### src/rtl/spi_slave_responder.sv
// -----------------------------------------------------------------------------
// spi_slave_responder
//   Mode-0 SPI slave that answers an SPI master. Every frame shifts a preloaded
//   N-bit word out on MISO (MSB first) while capturing N MOSI bits into dataO.
//   The serial pins are oversampled in the Clock domain, so SCLK must be slow
//   relative to Clock (each phase at least 4 Clock cycles).
//
// Ports
//   Clock    system clock
//   Reset    asynchronous, active-low reset
//   data     word to transmit in the next frame
//   load     1-cycle strobe, captures data into the transmit buffer
//   busy     high while a frame is in progress
//   arrived  1-cycle pulse, N bits received and dataO updated
//   aborted  1-cycle pulse, CS released before N bits were received
//   dataO    last complete received word
//   SCLK     serial clock from the master, idle low
//   MOSI     master-to-slave data
//   MISO     slave-to-master data, 0 when not shifting
//   CS       chip select, active low
// -----------------------------------------------------------------------------
module spi_slave_responder #(
  parameter int N    = 15,
  parameter int CNTW = 4
) (
  input  logic         Clock,
  input  logic         Reset,
  input  logic [N-1:0] data,
  input  logic         load,
  output logic         busy,
  output logic         arrived,
  output logic         aborted,
  output logic [N-1:0] dataO,
  input  logic         SCLK,
  input  logic         MOSI,
  output logic         MISO,
  input  logic         CS
);

  typedef enum logic [1:0] {S_IDLE, S_SHIFT, S_WAIT} state_t;

  state_t          state;
  logic [N-1:0]    tx_buf;
  logic [N-2:0]    shreg;   // bits still to send; the MSB is already on MISO
  logic [N-2:0]    rxreg;   // bits received so far in this frame
  logic [CNTW-1:0] bitcnt;

  logic sclk_s1, sclk_s2, sclk_d;
  logic cs_s1, cs_s2, cs_d;
  logic mosi_s1, mosi_s2;

  // Two synchroniser flops per pin, plus a third on SCLK/CS for edge detection.
  // NOTE: synchroniser flops reset to the idle pin levels (SCLK low, CS high)
  // so that leaving reset never fabricates an edge on an idle bus.
  always_ff @(posedge Clock or negedge Reset) begin
    if (!Reset) begin
      sclk_s1 <= 1'b0;
      sclk_s2 <= 1'b0;
      sclk_d  <= 1'b0;
      cs_s1   <= 1'b1;
      cs_s2   <= 1'b1;
      cs_d    <= 1'b1;
      mosi_s1 <= 1'b0;
      mosi_s2 <= 1'b0;
    end else begin
      sclk_s1 <= SCLK;
      sclk_s2 <= sclk_s1;
      sclk_d  <= sclk_s2;
      cs_s1   <= CS;
      cs_s2   <= cs_s1;
      cs_d    <= cs_s2;
      mosi_s1 <= MOSI;
      mosi_s2 <= mosi_s1;
    end
  end

  logic sclk_rise, sclk_fall, cs_fall, cs_rise;
  assign sclk_rise = sclk_s2 & ~sclk_d;
  assign sclk_fall = ~sclk_s2 & sclk_d;
  assign cs_fall   = ~cs_s2 & cs_d;
  assign cs_rise   = cs_s2 & ~cs_d;

  // A load coinciding with the CS fall must win over the older buffer contents.
  logic [N-1:0] tx_sel;
  assign tx_sel = load ? data : tx_buf;

  logic [N-1:0] rx_next;
  assign rx_next = {rxreg, mosi_s2};

  assign busy = (state != S_IDLE);

  // NOTE: every register here is sequential state, so only non-blocking
  // assignments are used; the pulse outputs default low each cycle.
  always_ff @(posedge Clock or negedge Reset) begin
    if (!Reset) begin
      state   <= S_IDLE;
      tx_buf  <= '0;
      shreg   <= '0;
      rxreg   <= '0;
      bitcnt  <= '0;
      dataO   <= '0;
      MISO    <= 1'b0;
      arrived <= 1'b0;
      aborted <= 1'b0;
    end else begin
      arrived <= 1'b0;
      aborted <= 1'b0;
      if (load) tx_buf <= data;

      case (state)
        S_IDLE: begin
          MISO <= 1'b0;
          if (cs_fall) begin
            shreg  <= tx_sel[N-2:0];
            MISO   <= tx_sel[N-1];
            bitcnt <= '0;
            state  <= S_SHIFT;
          end
        end

        S_SHIFT: begin
          // CS release takes priority over any SCLK edge in the same cycle.
          if (cs_rise) begin
            aborted <= 1'b1;
            MISO    <= 1'b0;
            state   <= S_IDLE;
          end else if (sclk_rise) begin
            rxreg  <= rx_next[N-2:0];
            bitcnt <= bitcnt + 1'b1;
            if (bitcnt == CNTW'(N - 1)) begin
              dataO   <= rx_next;
              arrived <= 1'b1;
              MISO    <= 1'b0;
              state   <= S_WAIT;
            end
          end else if (sclk_fall) begin
            MISO  <= shreg[N-2];
            shreg <= shreg << 1;
          end
        end

        S_WAIT: begin
          // Surplus SCLK edges are ignored until the master releases CS.
          MISO <= 1'b0;
          if (cs_rise) state <= S_IDLE;
        end

        default: begin
          MISO  <= 1'b0;
          state <= S_IDLE;
        end
      endcase
    end
  end

endmodule

### config.mk
export PLATFORM = ihp-sg13g2
export DESIGN_NAME = spi_slave_responder
export DESIGN_NICKNAME = d
export VERILOG_FILES = /design/src/rtl/spi_slave_responder.sv
export SDC_FILE = /design/constraint.sdc
export NUM_CORES = 1
export LEC_CHECK = 0
export ABC_AREA = 1
export BUFFER_PORTS_ARGS = -buffer_cell sg13g2_buf_2
export CAP_MARGIN = 20
export CORE_UTILIZATION = 45
export CTS_BUF_LIST = sg13g2_buf_4
export CTS_CLUSTER_SIZE = 5
export DETAILED_ROUTE_END_ITERATION = 8
export PLACE_DENSITY = 0.79
export SLEW_MARGIN = 15
export SYNTH_ARGS = -nofsm -noshare
export SYNTH_HDL_FRONTEND = slang
export SYNTH_SLANG_ARGS = --single-unit
### constraint.sdc
create_clock -name Clock -period 0.9 [get_ports Clock]
set_input_delay 0.18 -clock Clock [delete_from_list [all_inputs] [get_ports Clock]]
set_output_delay 0.18 -clock Clock [all_outputs]
set_load 0.01 [all_outputs]
# [Word-level counts from Yosys, hierarchy flattened]
# Index checks and enable logic that the tools add are counted.
[totals] in_bits=21 output_inout_bits=19 regBits=75 elab_cells=77
[op_classes] bitwise_logic=9 muxes=28 n_eq_ne=13 add_sub_neg=1 reduce_logical=9
[ops] cell="two-way mux 14 bit" n=4
[ops] cell="one-hot mux 14 bit (2 select lines)" n=1
[ops] cell="two-way mux 15 bit" n=1
[ops] cell="two-way mux 4 bit" n=3
[ops] cell="inequality test 2 bit, second input constant" n=6
[ops] cell="AND reduction 4 bit" n=3
[ops] cell="two-way mux 1 bit" n=11
[ops] cell="two-way mux 2 bit" n=5
[ops] cell="inequality test 4 bit, second input constant" n=2
[ops] cell="one-hot mux 4 bit (2 select lines)" n=1
[ops] cell="inequality test 3 bit, second input constant" n=2
[ops] cell="one-hot mux 2 bit (3 select lines)" n=1
[ops] cell="inverter 1 bit" n=5
[ops] cell="AND reduction 5 bit" n=1
[ops] cell="adder 4 x 1 -> 4 bit, second input constant" n=1
[ops] cell="bitwise AND 1 bit" n=4
[ops] cell="equality test 4 bit, second input constant" n=1
[ops] cell="nonzero test 2 bit" n=2
[ops] cell="AND reduction 3 bit" n=1
[ops] cell="equality test 2 x 1 -> 1 bit, second input constant" n=1
[ops] cell="equality test 2 bit, second input constant" n=1
[ops] cell="logical NOT 2 bit" n=1
[ops] cell="one-hot mux 1 bit (2 select lines)" n=1
[ops] cell="AND reduction 2 bit" n=1

# [Depth between registers and ports, before layout]
# Gate-level depths: netlist of run 1.
[logic_depth] depth_word=6 depth_mapped=8 depth_no_buf=8

# [Worst setup path before layout of run 1]
# Ideal clock, no wire load.
[synth_timing] path_kind="register to register" start="register state[0]" end="register shreg[10]" path_stages_with_launch=8 synth_period_minus_slack_ps=887 required_time_ps=773 setup_time_ps=127 arrival_time_ps=760 n_path_buf=1 slack_ps=13 path_cell_list="dfrbpq_1 inv_4 nor2_2 nand2_2 nand2_2 nand2_2 buf_8 o21ai_1"
[synth_between] elab_chain_len=3 word_cells_on_any_way=9 cone_classes="5 x eq/ne; 1 x mux; 3 x reduce/logical"
[synth_lines] element="start: declaration" line="42" text="state_t state;"
[synth_lines] element="start signal: assignment" line="96" text="state <= S_IDLE;"
[synth_lines] element="start signal: assignment" line="117" text="state <= S_SHIFT;"
[synth_lines] element="start signal: assignment" line="126" text="state <= S_IDLE;"
[synth_lines] element="equality test 2 x 1 -> 1 bit / logical NOT 2 bit (equally long branches)" line="110" text="case (state)"
[synth_lines] element="inequality test 2 bit (no source line) / nonzero test 2 bit (equally long branches)"
[synth_lines] element="AND reduction 5 bit (no source line)"
[synth_lines] element="end signal: assignment" line="114" text="shreg <= tx_sel[N-2:0];"
[synth_lines] element="end signal: assignment" line="138" text="shreg <= shreg << 1;"
[synth_lines] element="end: declaration" line="44" text="logic [N-2:0] shreg;"
# Parallel ways exist; a longest one is shown, timed or not.
# A chain may end at the register's enable or synchronous reset.

# [Worst setup path in the final report of run 1]
[layout_timing] start="register state[1]" end="output port busy"
[layout_between] elab_chain_len=1
[layout_lines] element="nonzero test 2 bit" line="90" text="assign busy = (state != S_IDLE);"
[layout_lines] element="end: declaration" line="30" text="output logic busy,"
# No other way between the ends.

==> results.sh, run 1 <==
export IMPL_path_clk_slew_ns=0.05
export IMPL_postLayoutSetupSlackWorst_ns=-0.0441
export IMPL_core_area_um2=12300
export IMPL_grt_busiest_layer="Metal2"
export IMPL_syn_nets=344
export IMPL_p_seq_share_pct=67.1
export IMPL_rsz0062_at_grt="true"
export IMPL_fmax_mhz=1060
export IMPL_worst_slew_pin_slew_ns=0.224
export IMPL_die_area_um2=21800
export IMPL_slew_viol_final=0
export IMPL_synth_top_cells_by_count="79 x nand2_1, 75 x dfrbpq_1, 59 x o21ai_1, 39 x inv_1, 17 x a21oi_1"
export IMPL_io_pins=40
export IMPL_antenna_cells=0
export IMPL_grt_max_degree=17
export IMPL_synth_area_um2=5710
export IMPL_grt_util_metal3_pct=8.90
export IMPL_vias=2405
export IMPL_crit_fanout=4
export IMPL_worst_setup_path_type="reg -> out"
export IMPL_final_period_utilization_pct=105
export IMPL_p_int_w=0.00651
export IMPL_clock_sinks=75
export IMPL_use_metal2_pct=16.5
export IMPL_crit_path_max_incr_delay_ns=0.21
export IMPL_p_per_area_nw_per_um2=1110
export IMPL_grt_first_pass_wirelength_um=15100
export IMPL_syn_inst=323
export IMPL_layout_nets=462
export IMPL_initial_utilization_pct=46.4
export IMPL_slew_headroom_pct=91.1
export IMPL_fin_crit_ns=0.944
export IMPL_worstPathRequired_ns=0.72
export IMPL_drt_wl_total_um=9230
export IMPL_drc=0
export IMPL_htree_levels=4
export IMPL_yosysTopAreaCell="dfrbpq_1"
export IMPL_place_area_um2=6470
export IMPL_yosys_warnings=1
export IMPL_power_share_clock_pct=17.7
export IMPL_maxCapViolCount=0
export IMPL_cts_root_buffer="buf_4"
export IMPL_hold_violations=0
export IMPL_p_leak_nw=369
export IMPL_die_w_um=148
export IMPL_area_delta_synth_final_pct=26.0
export IMPL_path_cells="nor2_2 > buf_2 > inv_2 > buf_2"
export IMPL_rows=29
export IMPL_final_cells=444
export IMPL_post_drt_wl_per_cell_um=20.8
export IMPL_crit_slowest_cell="dfrbpq_2"
export IMPL_status="complete, but fails checks"
export IMPL_cp_top_family="flip-flops"
export IMPL_place_congestion=0.487
export IMPL_grt_usage_pct=6.13
export IMPL_p_switching_w=0.00150
export IMPL_die_h_um=148
export IMPL_synth_area_leaders="dfrbpq_1 64%, nand2_1 10%, o21ai_1 9.4%, inv_1 3.7%, a21oi_1 2.7%"
export IMPL_overflow=0
export IMPL_wl_metal4_um=229
export IMPL_grt_util_metal4_pct=0
export IMPL_ys_ff_latch=75
export IMPL_drv_fanout=1
export IMPL_min_path_type="in -> reg"
export IMPL_clk_path_buf_depth=2
export IMPL_crit_path_end_kind="primary output"
export IMPL_ys_types=19
export IMPL_critical_path_buf_inv_count=3
export IMPL_firstDrtPassIters=4
export IMPL_drive_above_1_share_pct=26.6
export IMPL_antenna_found_initial=0
export IMPL_cts_buffers_inserted=17
export IMPL_fin_total_pwr_w=0.00801
export IMPL_synth_top_area_share_pct=64.3
export IMPL_violations="fanout limit, setup timing"
export IMPL_dpl_hpwl_um=6850
export IMPL_first_iter_violations=149
export IMPL_finalInstanceArea_um2=7200
export IMPL_dp_cells=401
export IMPL_ys_flop_type="dfrbpq_1"
export IMPL_port_buffers=39
export IMPL_fillers=632
export IMPL_taps=0
export IMPL_drt_metal2_wl_um=5320
export IMPL_metal3_length_um=3680
export IMPL_final_setup_tns_ns=-0.687
export IMPL_pwr_share_comb_pct=15.2
export IMPL_final_util_pct=58.5
export IMPL_cpMostUsedCell="buf_2"
export IMPL_start_kind="flop"
export IMPL_synth_area_per_cell_um2=17.7
export IMPL_fin_worst_skew_ns=0.00741
export IMPL_clk_latency_ns=0.28
export IMPL_synth_most_common_cell="nand2_1"
export IMPL_drt_vias_per_instance=5.42
export IMPL_switching_share_pct=18.7
export IMPL_cts_tree="built"
export IMPL_ant_nets=0
export IMPL_grt_pass1_vias=2436
export IMPL_cp_arrival_ns=0.76
export IMPL_synth_yosys_seq_area_share_pct=64.3
export IMPL_vdd_drop_max_uv=32000
export IMPL_final_setup_viol_count=37
[power groups by stage]
stage,logic (W),registers [W],clock network (W)
floorplan,0.000676,0.00539,0
CTS,0.00113,0.00537,0.00146
finish,0.00122,0.00537,0.00142
global placement,0.000982,0.00540,0
detailed placement,0.00103,0.00542,0
global route,0.00135,0.00540,0.00158
[path summary, 6_finish.rpt]
path / startpoint / endpoint / slack (ns) / cells after the start
max: state[1]$_DFFE_PN0P_ / busy / -0.04 / 4
min: data[4] / tx_buf[4]$_DFF_PN0_ / 0.09 / 3
min reg2reg: cs_s1$_DFF_PN1_ / cs_s2$_DFF_PN1_ / 0.20 / 0
max in group asynchronous: Reset / bitcnt[3]$_DFFE_PN0P_ / 0.45 / 2
max reg2reg: state[0]$_DFFE_PN0P_ / shreg[10]$_DFFE_PN0P_ / -0.04 / 7
min in group asynchronous: Reset / sclk_s2$_DFF_PN0_ / 0.15 / 1
[per-layer routing]
| metal | vias up | part of all wire, % |
|---|---|---|
| Metal3 | 49 | 40 |
| Metal4 | 0 | 2.5 |
| Metal5 | - | 0 |
| Metal2 | 1032 | 58 |
| Metal1 | 1324 | - |
[sequential cells by signal, summed over array words and instances, names as in the netlist]
| name | cells |
|---|---|
| MISO | 1 |
| aborted | 1 |
| arrived | 1 |
| bitcnt | 4 |
| cs_d | 1 |
| cs_s1 | 1 |
| cs_s2 | 1 |
| dataO | 15 |
| mosi_s1 | 1 |
| mosi_s2 | 1 |
| rxreg | 14 |
| sclk_d | 1 |
| sclk_s1 | 1 |
| sclk_s2 | 1 |
| shreg | 14 |
| state | 2 |
| tx_buf | 15 |
[cells by family after synthesis]
logic type | after synthesis | share of synthesized area [%]
muxes | 1 | 0.318
and+or+nand+nor | 117 | 16.2
buffers and inverters | 54 | 7.08
DFF | 75 | 64.3
AOI/OAI and AO/OA | 76 | 12.1
[repair_timing]
action	CTS	global route
hold buffers	2	1
pin swaps	2	11
endpoints found under the hold margin	2	1
setup buffers	9	9
resized for setup	21	27
endpoints found under the setup margin	46	51
[cells in the final DEF, fill, tap and decap left out, drive strengths merged]
master / n
nor3: 2
mux2: 1
dlygate4sd3: 3
nand4: 1
nand2: 84
nand3: 4
nand2b: 4
o21ai: 59
nor2b: 14
a21oi: 17
dfrbpq: 75
buf: 126
nor2: 8
inv: 46
[final cells by class]
class,count,area (um^2),area share [%]
Clock buffer,17,247,3.43
Clock inverter,5,27.2,0.378
Inverter,41,240,3.33
Multi-Input combinational cell,194,1710,23.7
Sequential cell,75,3680,51.1
Timing Repair Buffer,112,1300,18.0
[worst min-delay path: cells and delay by family]
| kind | cells | cell delay (ns) |
|---|---|---|
| AOI/OAI and AO/OA | 1 | 0.06 |
| buffers and inverters | 1 | 0.06 |
| and+or+nand+nor | 1 | 0.03 |
[metrics by stage]
| stage | hold slack [ns] | setup slack [ns] |
|---|---|---|
| floorplan | 0.184 | 0.0126 |
| global placement | 0.188 | 0.00940 |
| detailed placement | 0.187 | -0.0598 |
| CTS | 0.00981 | -0.0376 |
| global route | 0.0714 | -0.117 |
| finish | 0.0933 | -0.0441 |
Power figures use the tool's default switching activity.
==> run 2, diff against run 1 <==
--- a/config.mk
+++ b/config.mk
@@ -14,3 +14,3 @@
 export DETAILED_ROUTE_END_ITERATION = 8
-export PLACE_DENSITY = 0.79
+export PLACE_DENSITY = 0.76
 export SLEW_MARGIN = 15
==> constraint.sdc (replaced) <==
create_clock -name Clock -period 1.17 [get_ports Clock]
set_input_delay 0.234 -clock Clock [delete_from_list [all_inputs] [get_ports Clock]]
set_output_delay 0.234 -clock Clock [all_outputs]
set_load 0.1 [all_outputs]
==> results.sh, run 2 (synthesized netlist as in run 1, its figures left out) <==
export IMPL_status="complete, but fails checks"
export IMPL_violations="fanout limit"
export IMPL_p_per_area_nw_per_um2=922
export IMPL_reg_largest_list="dataO: 15 flops, tx_buf: 15 flops"
export IMPL_r2r_end="dataO[2]$_DFFE_PN0P_"
export IMPL_start_kind="flop"
export IMPL_rows=29
export IMPL_crit_path_end_kind="primary output"
export IMPL_io_pins=40
export IMPL_worst_setup_path_type="reg -> out"
export IMPL_slew_viol_final=0
export IMPL_drt_vias_per_instance=5.57
export IMPL_final_setup_tns_ns=0
export IMPL_core_area_um2=12300
export IMPL_die_h_um=148
export IMPL_fin_crit_ns=1.07
export IMPL_final_util_pct=52.8
export IMPL_drc=0
export IMPL_post_drt_wl_per_cell_um=20.9
export IMPL_antenna_found_initial=0
export IMPL_htree_levels=4
export IMPL_rrSetupSlack_ns=0.12
export IMPL_final_common_cell="nand2_1"
export IMPL_grt_usage_pct=5.85
export IMPL_fmax_mhz=933
export IMPL_firstDrtPassIters=6
export IMPL_cp_arrival_ns=0.84
export IMPL_rsz0062_at_grt="false"
export IMPL_reg2regPathDepth=7
export IMPL_maxCapViolCount=0
export IMPL_cts_root_buffer="buf_4"
export IMPL_port_buffers=39
export IMPL_top_layer_used="Metal4"
export IMPL_min_path_type="in -> reg"
export IMPL_cts_buffers_inserted=17
export IMPL_grt_first_pass_wirelength_um=14100
export IMPL_fin_worst_skew_ns=0.00761
export IMPL_layout_nets=428
export IMPL_grt_pass1_vias=2343
export IMPL_vdd_drop_max_uv=18300
export IMPL_ant_nets=0
export IMPL_dpl_hpwl_um=6510
export IMPL_critPathLaunch="state[0]$_DFFE_PN0P_"
export IMPL_final_setup_viol_count=0
export IMPL_cts_tree="built"
export IMPL_clk_path_buf_depth=2
export IMPL_place_congestion=0.485
export IMPL_final_period_utilization_pct=91.6
export IMPL_wl_metal4_um=188
export IMPL_die_w_um=148
export IMPL_first_iter_violations=105
export IMPL_drive_above_1_share_pct=18.8
export IMPL_path_clk_slew_ns=0.04
export IMPL_taps=0
export IMPL_clock_sinks=75
export IMPL_drv_fanout=1
export IMPL_p_leak_nw=394
export IMPL_metal3_length_um=3670
export IMPL_drt_metal2_wl_um=4700
export IMPL_crit_path_end="busy"
export IMPL_crit_fanout=3
export IMPL_r2r_start="state[0]$_DFFE_PN0P_"
export IMPL_overflow=0
export IMPL_slew_headroom_pct=91.3
export IMPL_area_delta_synth_final_pct=13.9
export IMPL_worstPathRequired_ns=0.94
export IMPL_die_area_um2=21800
export IMPL_final_cell_mix="79 x nand2_1, 75 x dfrbpq_1, 59 x o21ai_1, 50 x buf_2, 44 x inv_1"
export IMPL_initial_utilization_pct=46.4
export IMPL_worst_slew_pin_slew_ns=0.219
export IMPL_hold_violations=0
export IMPL_grt_max_degree=17
export IMPL_drt_wl_total_um=8550
export IMPL_clk_latency_ns=0.29
export IMPL_vias=2283
export IMPL_antenna_cells=0
-- run 2: worst min path at each step --
| stage | cells after the start | to | slack (ns) | start |
|---|---|---|---|---|
| CTS | 1 | sclk_s1$_DFF_PN0_ | 0.02 | SCLK |
| global route | 2 | cs_s1$_DFF_PN1_ | 0.03 | CS |
| floorplan | 0 | cs_s2$_DFF_PN1_ | 0.18 | cs_s1$_DFF_PN1_ |
| detailed placement | 0 | cs_s2$_DFF_PN1_ | 0.19 | cs_s1$_DFF_PN1_ |
| global placement | 0 | cs_s2$_DFF_PN1_ | 0.19 | cs_s1$_DFF_PN1_ |
| finish | 2 | cs_s1$_DFF_PN1_ | 0.06 | CS |
-- run 2: final cells by class --
| type | count | area [um^2] |
|---|---|---|
| Timing Repair Buffer | 78 | 691 |
| Clock buffer | 17 | 247 |
| Clock inverter | 5 | 27.2 |
| Inverter | 41 | 234 |
| Multi-Input combinational cell | 194 | 1630 |
| Fill cell | 698 | 5810 |
| Sequential cell | 75 | 3670 |
-- run 2: layer usage --
| layer | vias to the layer above | track usage (%) |
|---|---|---|
| Metal5 | - | 0 |
| Metal4 | 0 | 0 |
| Metal3 | 37 | 8.83 |
| Metal2 | 990 | 15.3 |
| Metal1 | 1256 | - |
-- run 2: what timing repair did --
item | in CTS | in global routing
gates resized for setup | 0 | 2
hold endpoints to repair | 0 | 2
setup buffers | 0 | 0
endpoints found under the setup margin | 0 | 2
hold buffers | 0 | 2
-- run 2: through the flow --
| stage | setup WS (ns) | cells | area, um^2 | total power, W | hold WS (ns) |
|---|---|---|---|---|---|
| detailed placement | 0.132 | 386 | 6200 | 0.00494 | 0.186 |
| floorplan | 0.283 | 323 | 5710 | 0.00471 | 0.184 |
| global placement | 0.190 | 386 | 6200 | 0.00490 | 0.186 |
| CTS | 0.0794 | 408 | 6470 | 0.00603 | 0.0165 |
| global route | 0.00704 | 410 | 6510 | 0.00628 | 0.0253 |
| finish | 0.0986 | 410 | 6510 | 0.00600 | 0.0606 |
-- run 2: where the power goes --
part	internal [W]	switching (W)	total, W
logic	0.000318	0.000435	0.000753
registers	0.00400	0.000147	0.00415
clock network	0.000541	0.000558	0.00110
-- run 2: worst max-delay path: stages (launching register included) --
cell      delay [ns]
dfrbpq_1        0.22
nor2_1          0.09
inv_1           0.05
buf_2           0.19
